[src/rtl/audio_pkg.sv]
// audio_pkg
// Shared definitions for the audio interpolator slice:
//   AUDIO_DATA_WIDTH_DEFAULT - default signed sample width
//   RATIO_DEFAULT            - default upsampling ratio (power of two)
//   interp_state_t           - segment FSM states (IDLE / RUN / HOLD)
//   clog2()                  - constant helper used to derive N from RATIO
package audio_pkg;

    localparam int AUDIO_DATA_WIDTH_DEFAULT = 24;
    localparam int RATIO_DEFAULT            = 32;

    typedef enum logic [1:0] {
        ST_IDLE,
        ST_RUN,
        ST_HOLD
    } interp_state_t;

    function automatic int clog2(input int unsigned value);
        int result;
        result = 0;
        for (int unsigned p = 1; p < value; p = p << 1) begin
            result++;
        end
        return result;
    endfunction

endpackage

[src/rtl/audio_interpolator_if.sv]
// audio_interpolator_if
// Groups the sample-side handshake and the output strobe of the interpolator.
//   enable     - output-rate tick (producer side drives)
//   in_valid   - in_sample is valid
//   in_ready   - holding buffer empty
//   in_sample  - signed input sample
//   out_valid  - one-cycle strobe the cycle after each tick
//   out_sample - signed interpolated sample
//   underrun   - pulse with out_valid when a segment ends with nothing buffered
// Modports: master = producer/consumer environment, slave = interpolator.
interface audio_interpolator_if #(
    parameter int W = 24
) ();

    logic                enable;
    logic                in_valid;
    logic                in_ready;
    logic signed [W-1:0] in_sample;
    logic                out_valid;
    logic signed [W-1:0] out_sample;
    logic                underrun;

    modport master (
        output enable, in_valid, in_sample,
        input  in_ready, out_valid, out_sample, underrun
    );

    modport slave (
        input  enable, in_valid, in_sample,
        output in_ready, out_valid, out_sample, underrun
    );

endinterface

[src/rtl/interp_input_buffer.sv]
// interp_input_buffer
// One-entry holding register in front of the interpolator.
//   clk, rst_n - clock, asynchronous active-low reset
//   i_valid    - producer has a sample
//   i_data     - producer sample
//   i_pop      - interpolator consumes the held sample
//   o_ready    - buffer empty (registered state only)
//   o_full     - buffer holds a sample
//   o_data     - held sample
module interp_input_buffer #(
    parameter int W = 24
) (
    input  logic                clk,
    input  logic                rst_n,
    input  logic                i_valid,
    input  logic signed [W-1:0] i_data,
    input  logic                i_pop,
    output logic                o_ready,
    output logic                o_full,
    output logic signed [W-1:0] o_data
);

    logic                r_full;
    logic signed [W-1:0] r_data;

    // Push needs an empty buffer and pop needs a full one, so they never collide.
    always_ff @(posedge clk or negedge rst_n) begin
        if (!rst_n) begin
            r_full <= 1'b0;
            r_data <= '0;
        end else if (i_valid && !r_full) begin
            r_full <= 1'b1;
            r_data <= i_data;
        end else if (i_pop) begin
            r_full <= 1'b0;
        end
    end

    assign o_ready = !r_full;
    assign o_full  = r_full;
    assign o_data  = r_data;

endmodule

[src/rtl/audio_interpolator.sv]
// audio_interpolator
// Upsamples signed audio by RATIO (power of two), one output per enable tick.
// Build option: AUDIO_INTERP_LINEAR_EN defined -> linear interpolation;
//               undefined -> zero-order hold.
// Ports:
//   clk     - system clock
//   reset_n - asynchronous active-low reset
//   bus     - audio_interpolator_if.slave (enable, in_valid/in_ready/in_sample,
//             out_valid/out_sample/underrun)
module audio_interpolator
    import audio_pkg::*;
#(
    parameter int AUDIO_DATA_WIDTH = AUDIO_DATA_WIDTH_DEFAULT,
    parameter int RATIO            = RATIO_DEFAULT,
    parameter int N                = clog2(RATIO)
) (
    input  logic                 clk,
    input  logic                 reset_n,
    audio_interpolator_if.slave  bus
);

    localparam int W  = AUDIO_DATA_WIDTH;
    localparam int AW = W + N + 1;
    localparam int KW = (N > 0) ? N : 1;
    localparam logic [KW-1:0] K_LAST = KW'(RATIO - 1);

    if (RATIO != (1 << N)) begin : g_ratio_check
        $error("audio_interpolator: RATIO must equal 1<<N");
    end

    interp_state_t       r_state;
    interp_state_t       w_state_nxt;
    logic signed [AW-1:0] r_acc;
    logic signed [AW-1:0] w_acc_nxt;
    logic [KW-1:0]       r_k;
    logic signed [W-1:0] r_out;
    logic signed [W-1:0] w_out_nxt;
    logic                r_out_valid;
    logic                r_underrun;

    logic                w_full;
    logic signed [W-1:0] w_next;
    logic                w_boundary;
    logic                w_seg_end;
    logic                w_start;
    logic                w_underrun;

`ifdef AUDIO_INTERP_LINEAR_EN
    localparam int DW = W + 1;
    logic signed [W-1:0]  r_cur;
    logic signed [DW-1:0] r_diff;
    logic signed [DW-1:0] w_diff_nxt;
`endif

    interp_input_buffer #(
        .W (W)
    ) u_buf (
        .clk     (clk),
        .rst_n   (reset_n),
        .i_valid (bus.in_valid),
        .i_data  (bus.in_sample),
        .i_pop   (w_start),
        .o_ready (bus.in_ready),
        .o_full  (w_full),
        .o_data  (w_next)
    );

    // Segment FSM: state register
    always_ff @(posedge clk or negedge reset_n) begin
        if (!reset_n) begin
            r_state <= ST_IDLE;
        end else begin
            r_state <= w_state_nxt;
        end
    end

    // Segment FSM: boundary detection and next state
    always_comb begin
        w_boundary  = (r_state != ST_RUN) || (r_k == K_LAST);
        w_seg_end   = bus.enable && w_boundary;
        w_start     = w_seg_end && w_full;
        w_underrun  = w_seg_end && !w_full && (r_state == ST_RUN);
        w_state_nxt = r_state;
        if (w_seg_end) begin
            w_state_nxt = w_full ? ST_RUN : ST_HOLD;
        end
    end

    // Datapath next values
    always_comb begin
        w_out_nxt = W'(r_acc >>> N);
`ifdef AUDIO_INTERP_LINEAR_EN
        // The new slope applies to the boundary tick itself, so phase 0 emits
        // the old target while acc already steps toward the new one.
        w_diff_nxt = r_diff;
        if (w_seg_end) begin
            w_diff_nxt = w_start ? ($signed({w_next[W-1], w_next}) - $signed({r_cur[W-1], r_cur}))
                                 : '0;
        end
        w_acc_nxt = r_acc + {{(AW-DW){w_diff_nxt[DW-1]}}, w_diff_nxt};
`else
        w_acc_nxt = r_acc;
        if (w_start) begin
            w_acc_nxt = AW'(w_next) <<< N;
            w_out_nxt = w_next;
        end
`endif
    end

    always_ff @(posedge clk or negedge reset_n) begin
        if (!reset_n) begin
            r_acc       <= '0;
            r_k         <= '0;
            r_out       <= '0;
            r_out_valid <= 1'b0;
            r_underrun  <= 1'b0;
`ifdef AUDIO_INTERP_LINEAR_EN
            r_cur       <= '0;
            r_diff      <= '0;
`endif
        end else begin
            r_out_valid <= bus.enable;
            r_underrun  <= w_underrun;
            if (bus.enable) begin
                r_out <= w_out_nxt;
                r_acc <= w_acc_nxt;
                r_k   <= w_boundary ? '0 : r_k + KW'(1);
`ifdef AUDIO_INTERP_LINEAR_EN
                r_diff <= w_diff_nxt;
                if (w_start) begin
                    r_cur <= w_next;
                end
`endif
            end
        end
    end

    assign bus.out_valid  = r_out_valid;
    assign bus.out_sample = r_out;
    assign bus.underrun   = r_underrun;

endmodule

[src/flat_wrapper.sv]
// flat-port wrapper written by rule: the top's interface ports become plain ports
module audio_interpolator_flat import audio_pkg::*;
#(
    parameter int AUDIO_DATA_WIDTH = AUDIO_DATA_WIDTH_DEFAULT,
    parameter int RATIO            = RATIO_DEFAULT,
    parameter int N                = clog2(RATIO)
)
  (clk, reset_n, bus_enable, bus_in_valid, bus_in_sample, bus_in_ready, bus_out_valid, bus_out_sample, bus_underrun);
  audio_interpolator_if #(.W((24))) bus_i ();
  input  logic clk;
  input  logic reset_n;
  input wire logic [$bits(bus_i.enable)-1:0] bus_enable;
  input wire logic [$bits(bus_i.in_valid)-1:0] bus_in_valid;
  input wire logic [$bits(bus_i.in_sample)-1:0] bus_in_sample;
  output wire logic [$bits(bus_i.in_ready)-1:0] bus_in_ready;
  output wire logic [$bits(bus_i.out_valid)-1:0] bus_out_valid;
  output wire logic [$bits(bus_i.out_sample)-1:0] bus_out_sample;
  output wire logic [$bits(bus_i.underrun)-1:0] bus_underrun;
  assign bus_i.enable = bus_enable;
  assign bus_i.in_valid = bus_in_valid;
  assign bus_i.in_sample = bus_in_sample;
  assign bus_in_ready = bus_i.in_ready;
  assign bus_out_valid = bus_i.out_valid;
  assign bus_out_sample = bus_i.out_sample;
  assign bus_underrun = bus_i.underrun;
  audio_interpolator #(.AUDIO_DATA_WIDTH(AUDIO_DATA_WIDTH), .RATIO(RATIO), .N(N)) u_core (.clk(clk), .reset_n(reset_n), .bus(bus_i));
endmodule
[config.mk]
export PLATFORM = ihp-sg13g2
export DESIGN_NAME = audio_interpolator_flat
export DESIGN_NICKNAME = d
export VERILOG_FILES = /design/src/rtl/audio_pkg.sv /design/src/rtl/audio_interpolator_if.sv /design/src/rtl/interp_input_buffer.sv /design/src/rtl/audio_interpolator.sv /design/src/flat_wrapper.sv
export SDC_FILE = /design/constraint.sdc
export NUM_CORES = 1
export LEC_CHECK = 0
export BUFFER_PORTS_ARGS = -buffer_cell sg13g2_buf_2
export CORE_MARGIN = 30
export CORE_UTILIZATION = 52
export CTS_BUF_LIST = sg13g2_buf_4
export CTS_CLUSTER_SIZE = 5
export DETAILED_ROUTE_END_ITERATION = 10
export HOLD_SLACK_MARGIN = 0.06
export PLACE_DENSITY = 0.79
export SETUP_SLACK_MARGIN = 0.1
export SLEW_MARGIN = 20
export SYNTH_ARGS = -nofsm -noshare
export SYNTH_HDL_FRONTEND = slang
export SYNTH_HIERARCHICAL = 1
export SYNTH_SLANG_ARGS = --single-unit
[constraint.sdc]
create_clock -name clk -period 0.9 [get_ports clk]
set_input_delay 0.18 -clock clk [delete_from_list [all_inputs] [get_ports clk]]
set_output_delay 0.18 -clock clk [all_outputs]
set_load 0.03 [all_outputs]
**Word-level counts from Yosys, hierarchy flattened**

Cells that the tools add are included.
Widths: inputs -> output; s select.

- Reductions and logical operators: 9
- Multiplexer cells: 5
- Equality and inequality tests: 3
- Add/sub/neg operators: 1

Operators with widths:

| kind | count |
|---|---|
| $mux 24 | 1 |
| $add 5x1->5 const B | 1 |
| $eq 5x5->1 const B | 1 |
| $logic_and 1x1->1 | 5 |
| $mux 5 | 1 |
| $eq 2x1->1 const B | 1 |
| $mux 1 | 2 |
| $mux 2 | 1 |
| $ne 2x1->1 const B | 1 |
| $reduce_and 2->1 | 1 |
| $reduce_bool 2->1 | 1 |
| $logic_not 1->1 | 1 |
| $logic_or 1x1->1 | 1 |

- Bits in registers: 82
- Bits of input ports: 28
- Output and inout bits: 27
- Logic and storage cells: 26

**Logic depth before layout (Yosys ltp)**

Gate-level depths: netlist of run 1.

- Depth in word-level cells: 6
- Depth in mapped cells: 7
- Depth with buffers taken out: 5

**By module**

Netlist of run 1, hierarchy kept.

Modules (own cells, without submodules):

| module | cells an instance | seq. area each (sq um) | area an instance (sq um) | instances |
|---|---|---|---|---|
| audio_interpolator | 253 | 2792.4 | 4688.4 | 1 |
| interp_input_buffer | 56 | 1224.7 | 1819.8 | 1 |

**Worst setup path before layout of run 1**

OpenSTA, ideal clock, no wires.

- Kind: register to register
- Start: register u_core.r_k[0]
- End: register u_core.u_buf.r_full (netlist: u_core/u_buf/o_full)
- Cell stages (with the launch flop): 8
- Clock period less this slack: 963 ps
- Data arrival time: 843 ps
- Setup slack: -63 ps
- Data required time: 780 ps
- Cells stage by stage: dfrbpq_1 and4_1 a22oi_1 buf_8 buf_4 inv_1 nand2b_1 nand2b_1

- Word-level cells in the longest chain between the ends: 5

RTL lines:

| item | RTL line | RTL |
|---|---|---|
| start: declaration | audio_interpolator.sv:35 | `logic [KW-1:0] r_k;` |
| start signal: assignment | audio_interpolator.sv:127 | `r_k <= w_boundary ? '0 : r_k + KW'(1);` |
| $eq 5x5->1 | audio_interpolator.sv:79 | `w_boundary = (r_state != ST_RUN) \|\| (r_k == K_LAST);` |
| $logic_or 1x1->1 | audio_interpolator.sv:79 |  |
| $logic_and 1x1->1 | audio_interpolator.sv:80 | `w_seg_end = bus.enable && w_boundary;` |
| $logic_and 1x1->1 | audio_interpolator.sv:81 | `w_start = w_seg_end && w_full;` |
| named net u_core.w_start | audio_interpolator.sv:45 | `logic w_start;` |
| $reduce_bool 2->1 (no source line) | -- |  |
| end signal: assignment | interp_input_buffer.sv:29 | `r_full <= 1'b0;` |
| end signal: assignment | interp_input_buffer.sv:32 | `r_full <= 1'b1;` |
| end signal: assignment | interp_input_buffer.sv:35 | `r_full <= 1'b0;` |
| end: declaration | interp_input_buffer.sv:23 | `logic r_full;` |

The timed path passes the listed nets, and every way through them passes these cells.
A chain may end at the register's enable or synchronous reset.

**Worst setup path after layout of run 1**

- Start: register u_core.r_k[2]
- End: register u_core.r_out[19] (netlist: u_core/bus.out_sample[19])

- Word-level cells in the longest chain between the ends: 5

RTL lines:

| item | RTL line | RTL |
|---|---|---|
| $eq 5x5->1 | audio_interpolator.sv:79 |  |
| $logic_or 1x1->1 | audio_interpolator.sv:79 |  |
| $logic_and 1x1->1 | audio_interpolator.sv:80 |  |
| $logic_and 1x1->1 | audio_interpolator.sv:81 |  |
| $mux 24 | audio_interpolator.sv:103 | `if (w_start) begin` |
| end signal: assignment | audio_interpolator.sv:125 | `r_out <= w_out_nxt;` |
| end: declaration | audio_interpolator.sv:36 | `logic signed [W-1:0] r_out;` |

Every way passes these cells.

==> impl_results.md, run 1 <==
* Worst Path Required at 1.07 ns
* Final Util at 0.743
* Clock Skew at 0.00663 ns
* R2r endpoint: u_core/bus.out_sample[19]
* Family with the most delay on the worst path: compound AO/OA/AOI/OAI gates
* Routed WL per cell at 26.6 µm
* Cells along the critical path: and4_1 > a22oi_1 > buf_8 > buf_16 > o21ai_1 > a21o_1
* Post-Syn Nets at 337
* Max Cap Viol at 0
* Worst slack at placement at -0.286 ns
* Final WS setup at -0.155 ns
* Clk slew on worst S/H paths at 0.05 ns
* Starting Density at 0.533
* Slowest cell delay on critical path at 0.19 ns
* GRT Total Usage at 0.0573
* Num rows at 29
* Crit path kind: flip-flop to flip-flop
* Metal2 wire length at 7570 µm
* Yosys warnings at 5
* RSZ-0062 raised after global routing: yes
* H-tree depth at 4
* Syn-to-layout area delta at 39.3%
* Final Max Slew Viols at 0
* R2R depth at 6
* Routed Antenna Nets at 0
* Startpoint Class: flip-flop
* CP max FO at 8
* Max-fanout violation count at 1
* TritonRoute pass-1 iters at 4
* TAP cells at 0
* Die H at 172 µm
* Slowest-stage cell, CP: dfrbpq_2
* Net Sw Frac at 0.230
* Placed instance area at 7340 µm²
* P per Cell Area at 1390 nW/µm²
* RR Startpoint: u_core/r_k[2]
* Die ar. at 29500 µm²
* Vias/cell at 5.80
* Maximum vdd drop at 12.4 mV
* Setup violations, final at 78
* Clock sink total at 82
* Final worst path period share at 1.17
* Synthesized netlist cell count at 309
* Core area at 12200 µm²
* Data arrival, critical path at 1.22 ns
* Final Cell Area at 9070 µm²
* Largest net degree at the start of global routing at 17
* P_sw at 2900 µW
* Ratio of cells with drive above 1 in the final layout at 0.384
* Metal4 routed WL at 305 µm
* Period minus WS final at 1.06 ns
* Die X at 172 µm
* Leak at 0.292 µW
* Part of the power in the clock network at 0.125
* DR iter-0 viols at 118
* Hold Path Origin: bus_in_sample[6]
* Outcome: finished, violations left
* Nets at 498
* Hold Path Sink: u_core/u_buf/o_data[6]
* Reg power frac at 0.608
* Num CTS Buffers at 17
* Failing checks: max-fanout violations, negative setup slack
* Avg Cell Area, Syn at 21.1 µm²
* Fmax at 0.948 GHz
* Final-report hold violation count at 0
* Fin Setup TNS at -7.08 ns
* Measured slew at the worst slew-check pin at 0.198 ns
* Clock root buffer master: buf_4
* Number of global-route vias before repair at 2777
* RD Place Congestion at 0.492
* CTS tree: built
* Crit path buf inv count at 2
* Clock buffer depth at 2
* Routed wire length on Metal3 at 4930 µm
* Mapped cell area at 6510 µm²
* Worst setup EP type: flip-flop
* Reg2reg setup slack at -0.16 ns
* Diodes inserted at 0
* Gr ovfl total at 0
* Int Pwr at 9720 µW
* Final HPWL DP at 8880 µm
* Comb pwr share at 0.267
* Latest clock arrival within the worst-skew pair at 0.29 ns
* Routed Wire Length at 12800 µm
* Via count at 2797
* Worst slew margin at 0.921
* IO buf count at 54
* IO Count at 55
* Top Layer Used: Metal4
* Yosys cell types at 25
* First-pass GRT wire length at 18800 µm
* Register area share after synthesis at 0.617
* Hold depth at 2
* Hold Crit Class: primary input to flip-flop
* Initial antenna violation count at 0
* Yosys reg bits at 82
* DRC viols at 0
[kinds of logic after synthesis]
logic type             synth area share
AOI/OAI and AO/OA                 0.131
DFF                               0.617
and+or+nand+nor                  0.0953
buffers and inverters            0.0884
muxes                            0.0683
[through the flow]
| step | instances | hold WS [ns] | total power (µW) |
|---|---|---|---|
| 6_report | 482 | 0.0822 | 12600 |
| 5_1_grt | 482 | 0.0528 | 13200 |
| 4_1_cts | 462 | 0.0678 | 12000 |
| 3_5_place_dp | 413 | 0.276 | 9990 |
| 3_3_place_gp | 412 | 0.270 | 9820 |
| 2_1_floorplan | 309 | 0.212 | 9050 |
[synthesized netlist by cell type]
| cell type | number | area (µm²) |
|---|---|---|
| dfrbpq_1 | 82 | 4020 |
| o21ai_1 | 56 | 508 |
| nand2_1 | 53 | 385 |
| inv_1 | 27 | 147 |
| a21o_1 | 25 | 318 |
| mux2_1 | 19 | 345 |
| buf_8 | 6 | 142 |
| buf_16 | 5 | 227 |
| mux2_2 | 5 | 99.8 |
| nand3_1 | 4 | 36.3 |
| and2_1 | 3 | 27.2 |
| and3_1 | 3 | 38.1 |
| buf_1 | 3 | 21.8 |
| nand2b_1 | 3 | 27.2 |
| nor3_1 | 3 | 27.2 |
| buf_4 | 2 | 29.0 |
| nor2b_1 | 2 | 18.1 |
| a221oi_1 | 1 | 14.5 |
| a22oi_1 | 1 | 10.8 |
| and4_1 | 1 | 14.5 |
| buf_2 | 1 | 9.07 |
| nand2b_2 | 1 | 14.5 |
| nor2_1 | 1 | 7.26 |
| nor2b_2 | 1 | 12.7 |
| or3_1 | 1 | 12.7 |
[cell usage in the layout, fill, tap and decap left out, types with 2 or more instances in the layout]
cell	Yosys	layout
inv_1	27	39
buf_1	3	37
nand3_1	4	4
dfrbpq_2	0	30
o21ai_1	56	56
nor2b_2	1	2
buf_16	5	10
nand2_2	0	14
mux2_2	5	5
and3_1	3	3
dlygate4sd3_1	0	10
buf_8	6	49
nand2_1	53	39
buf_2	1	51
and2_1	3	3
nor3_2	0	2
dfrbpq_1	82	52
buf_4	2	19
mux2_1	19	19
nand2b_1	3	3
a21o_1	25	25
[power by group through the flow]
stage / Clock, µW / Combinational (µW) / Sequential, µW
finish: 1580 / 3360 / 7680
global route: 1750 / 3620 / 7790
CTS: 1600 / 2840 / 7540
detailed placement: 0 / 2440 / 7550
global placement: 0 / 2330 / 7490
floorplan: 0 / 1270 / 7780
[state kept, by name, summed over array words and instances, names as in the netlist]
name	cells
u_core/u_buf/o_full	1
u_core/bus.out_valid	1
u_core/bus.out_sample	24
u_core/r_acc	24
u_core/r_k	5
u_core/bus.underrun	1
u_core/r_state	2
u_core/u_buf/o_data	24
[worst reg2reg max path: cells and delay by family, from the launching register on]
| kind | cells | stage delay, ns |
|---|---|---|
| buf+inv | 2 | 0.25 |
| compound gates | 3 | 0.32 |
| simple gates | 1 | 0.18 |
| flops | 1 | 0.19 |
[area by class of cell]
cell class | instances | area, µm²
clock buffer | 17 | 247
fill | 482 | 3140
inverter | 27 | 154
sequential | 82 | 4070
clock inverter | 14 | 76.2
multi-input combinational | 183 | 1980
timing repair buffer | 159 | 2530
[per-layer routing]
layer,vias up,track usage
Metal5,-,0
Metal2,1299,0.155
Metal4,0,0
Metal3,63,0.0825
Metal1,1435,-
[repair_timing]
action | 4_1_cts | 5_1_grt
pin swaps | 28 | 14
setup buffers | 18 | 10
hold endpoints to repair | 0 | 10
endpoints found under the setup margin | 91 | 105
gates resized for setup | 83 | 67
hold buffers | 0 | 10
[how the worst max path moves through the flow]
stage                            from                   endpoint  slack (ns)  depth (start not counted)
floorplan               u_core/r_k[2]  u_core/bus.out_sample[10]       -0.01                          6
global placement           bus_enable  u_core/bus.out_sample[22]       -0.12                          7
detailed placement         bus_enable   u_core/bus.out_sample[4]       -0.29                          9
CTS                     u_core/r_k[1]   u_core/bus.out_sample[4]       -0.13                          6
global route        u_core/r_state[1]           u_core/r_acc[15]       -0.21                          7
finish                  u_core/r_k[2]  u_core/bus.out_sample[19]       -0.16                          6
Note: power is estimated with default switching activity, not from simulation.
==> run 2, diff against run 1 <==
CORE_UTILIZATION = 58   (was 52)
PLACE_DENSITY = 0.84   (was 0.79)
clock period = 1.2 ns   (was 0.9 ns; I/O delays follow)
==> impl_results.md, run 2 (synthesized netlist as in run 1, its figures left out) <==
* Outcome: finished, violations left (unchanged)
* Failing checks: max-fanout violations (was max-fanout violations, negative setup slack)
* Clock root buffer master: buf_4 (unchanged)
* P_sw at 1980 µW (was 2900 µW)
* CP Launch Point: u_core/r_state[1] (was u_core/r_k[2])
* Nets at 460 (was 498)
* Clock buffer depth at 2 (unchanged)
* P per Cell Area at 1130 nW/µm² (was 1390 nW/µm²)
* Global Route Metal3 Usage at 0.0799 (was 0.0825)
* Reg2reg setup slack at 0.12 ns (was -0.16 ns)
* Hold Crit Class: primary input to flip-flop (unchanged)
* Final worst path period share at 0.901 (was 1.17)
* Number of global-route vias before repair at 2635 (was 2777)
* Final WS setup at 0.119 ns (was -0.155 ns)
* Final cell count without fillers at 444 (was 482)
* Net Sw Frac at 0.231 (was 0.230)
* Worst Path Required at 1.37 ns (was 1.07 ns)
* Latest clock arrival within the worst-skew pair at 0.29 ns (about the same)
* Final HPWL DP at 8730 µm (was 8880 µm)
* Num CTS Buffers at 17 (unchanged)
* Placed insts at 394 (was 413)
* R2r endpoint: u_core/bus.out_sample[5] (was u_core/bus.out_sample[19])
* Core area at 10800 µm² (was 12200 µm²)
* Die X at 166 µm (was 172 µm)
* Final-report hold violation count at 0 (unchanged)
* IO buf count at 54 (unchanged)
* Hold slack at 0.141 ns (was 0.0822 ns)
* Hold Path Origin: bus_in_sample[15] (was bus_in_sample[6])
* Die H at 166 µm (was 172 µm)
* Grt Metal4 use at 0 (unchanged)
* Data arrival, critical path at 1.25 ns (was 1.22 ns)
* Metal2 wire length at 6850 µm (was 7570 µm)
* Routed WL per cell at 25.9 µm (was 26.6 µm)
* Routed Antenna Nets at 0 (unchanged)
* Metal4 routed WL at 181 µm (was 305 µm)
* Most frequent cells in the layout: dfrbpq_1 (76), buf_2 (68), o21ai_1 (56), nand2_1 (52), buf_1 (42) (was o21ai_1 (56), dfrbpq_1 (52), buf_2 (51), buf_8 (49))
* TAP cells at 0 (unchanged)
* Gr ovfl total at 0 (unchanged)
* Vias/cell at 5.85 (was 5.80)
* Via count at 2599 (was 2797)
* Max Cap Viol at 0 (unchanged)
* Placed instance area at 7010 µm² (was 7340 µm²)
* Worst slew margin at 0.910 (was 0.921)
* Hold depth at 2 (unchanged)
* Die ar. at 27500 µm² (was 29500 µm²)
* Diodes inserted at 0 (unchanged)
* Final Max Slew Viols at 0 (unchanged)
* Startpoint Class: flip-flop (unchanged)
* Worst slack at placement at -0.118 ns (was -0.286 ns)
* RD Place Congestion at 0.490 (was 0.492)
* DRC viols at 0 (unchanged)
* Initial antenna violation count at 0 (unchanged)
* Crit path kind: flip-flop to flip-flop (unchanged)
* Comb pwr share at 0.207 (was 0.267)
* Clk slew on worst S/H paths at 0.05 ns (about the same)
* Multi-input gate area at 1920 µm² (was 1980 µm²)
* Layer with the highest usage: Metal2 (unchanged)
* RSZ-0062 raised after global routing: yes (unchanged)
* Period minus WS final at 1.08 ns (was 1.06 ns)
* Clock Skew at 0.00567 ns (was 0.00663 ns)
* Fill cells at 473 (was 482)
* Fmax at 0.925 GHz (was 0.948 GHz)
* IO Count at 55 (unchanged)
* Fin Setup TNS at 0 ns (was -7.08 ns)
* Sequential Area at 4030 µm² (was 4070 µm²)
* Routed Wire Length at 11500 µm (was 12800 µm)
* Maximum vdd drop at 8.83 mV (was 12.4 mV)
* DR iter-0 viols at 155 (was 118)
* Syn-to-layout area delta at 16.3% (was 39.3%)
* Metal2 usage at 0.150 (was 0.155)
* Final Cell Area at 7570 µm² (was 9070 µm²)
* Clock sink total at 82 (unchanged)
* First-pass GRT wire length at 17400 µm (was 18800 µm)
* TritonRoute pass-1 iters at 4 (unchanged)
* Most common cell after layout, fill and taps aside: dfrbpq_1 (was o21ai_1)
* Ratio of cells with drive above 1 in the final layout at 0.248 (was 0.384)
* Worst setup endpoint: u_core/bus.out_sample[5] (was u_core/bus.out_sample[19])
* Reg power frac at 0.656 (was 0.608)
* Measured slew at the worst slew-check pin at 0.226 ns (was 0.198 ns)
* R2R depth at 5 (was 6)
* Worst setup EP type: flip-flop (unchanged)
* GRT Total Usage at 0.0556 (was 0.0573)
* Int Pwr at 6590 µW (was 9720 µW)
* Part of the power in the clock network at 0.136 (was 0.125)
* Num rows at 27 (was 29)
* Max-fanout violation count at 1 (unchanged)
* H-tree depth at 4 (unchanged)
* Leak at 0.254 µW (was 0.292 µW)
* CP max FO at 5 (was 8)
* Starting Density at 0.604 (was 0.533)
* RR Startpoint: u_core/r_state[1] (was u_core/r_k[2])
* Largest net degree at the start of global routing at 17 (unchanged)
* CTS tree: built (unchanged)
* Setup violations, final at 0 (was 78)
* Routed wire length on Metal3 at 4460 µm (was 4930 µm)
[run 2: cell count changes in the layout (fill, tap and decap cells not counted), moves of 2 or more]
cell,before,now
dfrbpq_2,30,6
dfrbpq_1,52,76
nand2_2,14,1
buf_2,51,68
nand2_1,39,52
dlygate4sd3_1,10,0
buf_8,49,8
inv_1,39,41
nor3_1,1,3
nor3_2,2,0
buf_16,10,0
buf_1,37,42
[run 2: power by group through the flow]
stage | combinational (µW) | sequential (µW) | clock [µW]
after floorplan | 949 | 5820 | 0
after global placement | 1660 | 5620 | 0
after detailed placement | 1730 | 5670 | 0
after CTS | 1750 | 5630 | 1180
after global routing | 1960 | 5710 | 1280
final | 1780 | 5630 | 1170
[run 2: worst min path at each step]
stage	end	slack (ns)
3_5_place_dp	u_core/r_acc[28]	0.28
3_3_place_gp	u_core/r_acc[27]	0.27
6_report	u_core/u_buf/o_data[15]	0.14
2_1_floorplan	u_core/r_acc[28]	0.26
5_1_grt	u_core/u_buf/o_data[14]	0.11
4_1_cts	u_core/u_buf/o_data[15]	0.13
[run 2: final cells by class]
class                      count  area share
sequential                    82       0.532
multi-input combinational    183       0.254
inverter                      27      0.0194
clock buffer                  17      0.0326
timing repair buffer         121       0.152
clock inverter                14      0.0101
[run 2: worst max-delay path: stages (launching register included)]
cell,delay (ns)
dfrbpq_2,0.19
nand2b_2,0.13
a221oi_1,0.23
buf_2,0.14
buf_1,0.14
a21o_1,0.14
[run 2: what timing repair did]
action,CTS,global route
hold buffers,0,0
pin swaps,4,4
resized for setup,7,14
setup buffers,8,11
endpoints found under the setup margin,25,37
[run 2: metal layers]
layer	vias up	share of wire
Metal5	-	0.000087
Metal4	2	0.016
Metal3	50	0.39
Metal2	1189	0.60
Metal1	1358	-
[run 2: per-stage QoR]
stage	utilization	power, µW
floorplan	-	6770
global placement	0.649	7280
detailed placement	0.650	7400
CTS	0.688	8570
global route	0.703	8950
finish	0.703	8570
==> run 3, diff against run 2 <==
CORE_MARGIN = unset   (was 30)
CTS_BUF_LIST = sg13g2_buf_2 sg13g2_buf_4 sg13g2_buf_8   (was sg13g2_buf_4)
==> impl_results.md, run 3 (synthesized netlist as in run 1, its figures left out) <==
* Metal2 wire length at 6110 µm (was 6850 µm)
* Final worst path period share at 0.903 (was 0.901)
* H-tree depth at 4 (unchanged)
* Initial antenna violation count at 0 (unchanged)
* Placed insts at 390 (was 394)
* Setup violations, final at 0 (unchanged)
* Die H at 141 µm (was 166 µm)
* DRC viols at 0 (unchanged)
* Measured slew at the worst slew-check pin at 0.239 ns (was 0.226 ns)
* GRT Total Usage at 0.0738 (was 0.0556)
* Clk slew on worst S/H paths at 0.04 ns (was 0.05 ns)
* Final Max Slew Viols at 0 (unchanged)
* Clock root buffer master: buf_4 (unchanged)
* P per Cell Area at 1180 nW/µm² (was 1130 nW/µm²)
* Routed Wire Length at 10500 µm (was 11500 µm)
* Core area at 10800 µm² (unchanged)
* Vias/cell at 5.82 (was 5.85)
* Nets at 454 (was 460)
* Die X at 141 µm (was 166 µm)
* Routed WL per cell at 24.0 µm (was 25.9 µm)
* Hold slack at 0.0925 ns (was 0.141 ns)
* DR iter-0 viols at 187 (was 155)
* Worst slack at placement at -0.0285 ns (was -0.118 ns)
* Max Cap Viol at 0 (unchanged)
* CTS tree: built (unchanged)
* Crit path kind: flip-flop to flip-flop (unchanged)
* Outcome: finished, violations left (unchanged)
* IO Count at 55 (unchanged)
* Clock Skew at 0.00467 ns (was 0.00567 ns)
* Leak at 0.252 µW (was 0.254 µW)
* Num CTS Buffers at 17 (unchanged)
* Startpoint Class: flip-flop (unchanged)
* First-pass GRT wire length at 16300 µm (was 17400 µm)
* Metal4 routed WL at 254 µm (was 181 µm)
* Fin Setup TNS at 0 ns (unchanged)
* RSZ-0062 raised after global routing: yes (unchanged)
* Max-fanout violation count at 1 (unchanged)
* TritonRoute pass-1 iters at 4 (unchanged)
* CP max FO at 8 (was 5)
* Final Cell Area at 7730 µm² (was 7570 µm²)
* Period minus WS final at 1.08 ns (about the same)
* Final HPWL DP at 7730 µm (was 8730 µm)
* Final WS setup at 0.116 ns (was 0.119 ns)
* Die ar. at 19900 µm² (was 27500 µm²)
* Number of global-route vias before repair at 2628 (was 2635)
* Maximum vdd drop at 10.2 mV (was 8.83 mV)
* Worst slew margin at 0.905 (was 0.910)
* Gr ovfl total at 0 (unchanged)
* Fmax at 0.922 GHz (was 0.925 GHz)
* Most frequent cells in the layout: dfrbpq_1 (75), buf_2 (66), o21ai_1 (56), nand2_1 (53), inv_1 (41) (was dfrbpq_1 (76), buf_2 (68), o21ai_1 (56), nand2_1 (52), buf_1 (42))
* Failing checks: max-fanout violations (unchanged)
* Diodes inserted at 0 (unchanged)
* RD Place Congestion at 0.484 (was 0.490)
* Most common cell after layout, fill and taps aside: dfrbpq_1 (unchanged)
* Via count at 2550 (was 2599)
* Clock sink total at 82 (unchanged)
* TAP cells at 0 (unchanged)
* Latest clock arrival within the worst-skew pair at 0.34 ns (was 0.29 ns)
* Clock buffer depth at 2 (unchanged)
* Routed wire length on Metal3 at 4140 µm (was 4460 µm)
* IO buf count at 54 (unchanged)
* Final cell count without fillers at 438 (was 444)
* Final-report hold violation count at 0 (unchanged)
* Starting Density at 0.604 (unchanged)
* Placed instance area at 7020 µm² (was 7010 µm²)
* Ratio of cells with drive above 1 in the final layout at 0.251 (was 0.248)
* Largest net degree at the start of global routing at 17 (unchanged)
* Syn-to-layout area delta at 18.7% (was 16.3%)
* Num rows at 27 (unchanged)
* Data arrival, critical path at 1.31 ns (was 1.25 ns)
* Worst Path Required at 1.42 ns (was 1.37 ns)
* Routed Antenna Nets at 0 (unchanged)
* Hold Crit Class: primary input to flip-flop (unchanged)
* Worst setup EP type: flip-flop (unchanged)
## run 3: cell count changes in the layout (fill, tap and decap cells not counted), moves of 2 or more
| cell | change |
|---|---|
| buf_8 | +13 |
| buf_4 | -13 |
| buf_16 | +2 |
| buf_2 | -2 |
| buf_1 | -7 |
## run 3: routing by layer
layer	GRT usage	vias to the layer above	share of wire
Metal5	0	-	0
Metal4	0	0	0.024
Metal3	0.106	61	0.39
Metal2	0.201	1144	0.58
Metal1	-	1345	-
## run 3: final timing paths
kind | from | slack (ns) | cells after the start | end
worst max-delay path | u_core/r_k[3] | 0.12 | 7 | u_core/bus.out_sample[18]
worst min register to register | u_core/r_acc[20] | 0.29 | 2 | u_core/r_acc[20]
max in group asynchronous | reset_n | 0.67 | 3 | u_core/r_acc[12]
worst max register to register | u_core/r_k[3] | 0.12 | 7 | u_core/bus.out_sample[18]
worst min-delay path | bus_in_sample[19] | 0.09 | 2 | u_core/u_buf/o_data[19]
min in group asynchronous | reset_n | 0.18 | 1 | u_core/u_buf/o_data[13]
## run 3: stage by stage
step                utilization  power, µW
floorplan                     -       6770
global placement          0.651       7250
detailed placement        0.651       7360
CTS                       0.697       9120
global route              0.717       9530
finish                    0.717       9130
## run 3: where the power goes
part           total [µW]  internal, µW  switching (µW)
Clock                1750          1040             711
Sequential           5640          5240             391
Combinational        1750           806             942
## run 3: repair_timing
| action | 4_1_cts | 5_1_grt |
|---|---|---|
| setup buffers | 1 | 15 |
| hold buffers | 1 | 0 |
| pin swaps | 2 | 5 |
| gates resized for setup | 4 | 19 |
| endpoints found under the hold margin | 1 | 0 |
| setup endpoints to repair | 24 | 43 |
## run 3: worst max-delay path: stages, from the launching register on
cell and delay, ns:
dfrbpq_2 0.20, and4_1 0.17, a22oi_1 0.11, buf_8 0.12, buf_16 0.08, buf_16 0.07, o21ai_1 0.12, a21o_1 0.10
## run 3: layout make-up
type	count	area (µm²)
Clock buffer	17	392
Clock inverter	14	76.2
Fill cell	460	3050
Inverter	27	147
Multi-Input combinational cell	183	1920
Sequential cell	82	4030
Timing Repair Buffer	115	1160
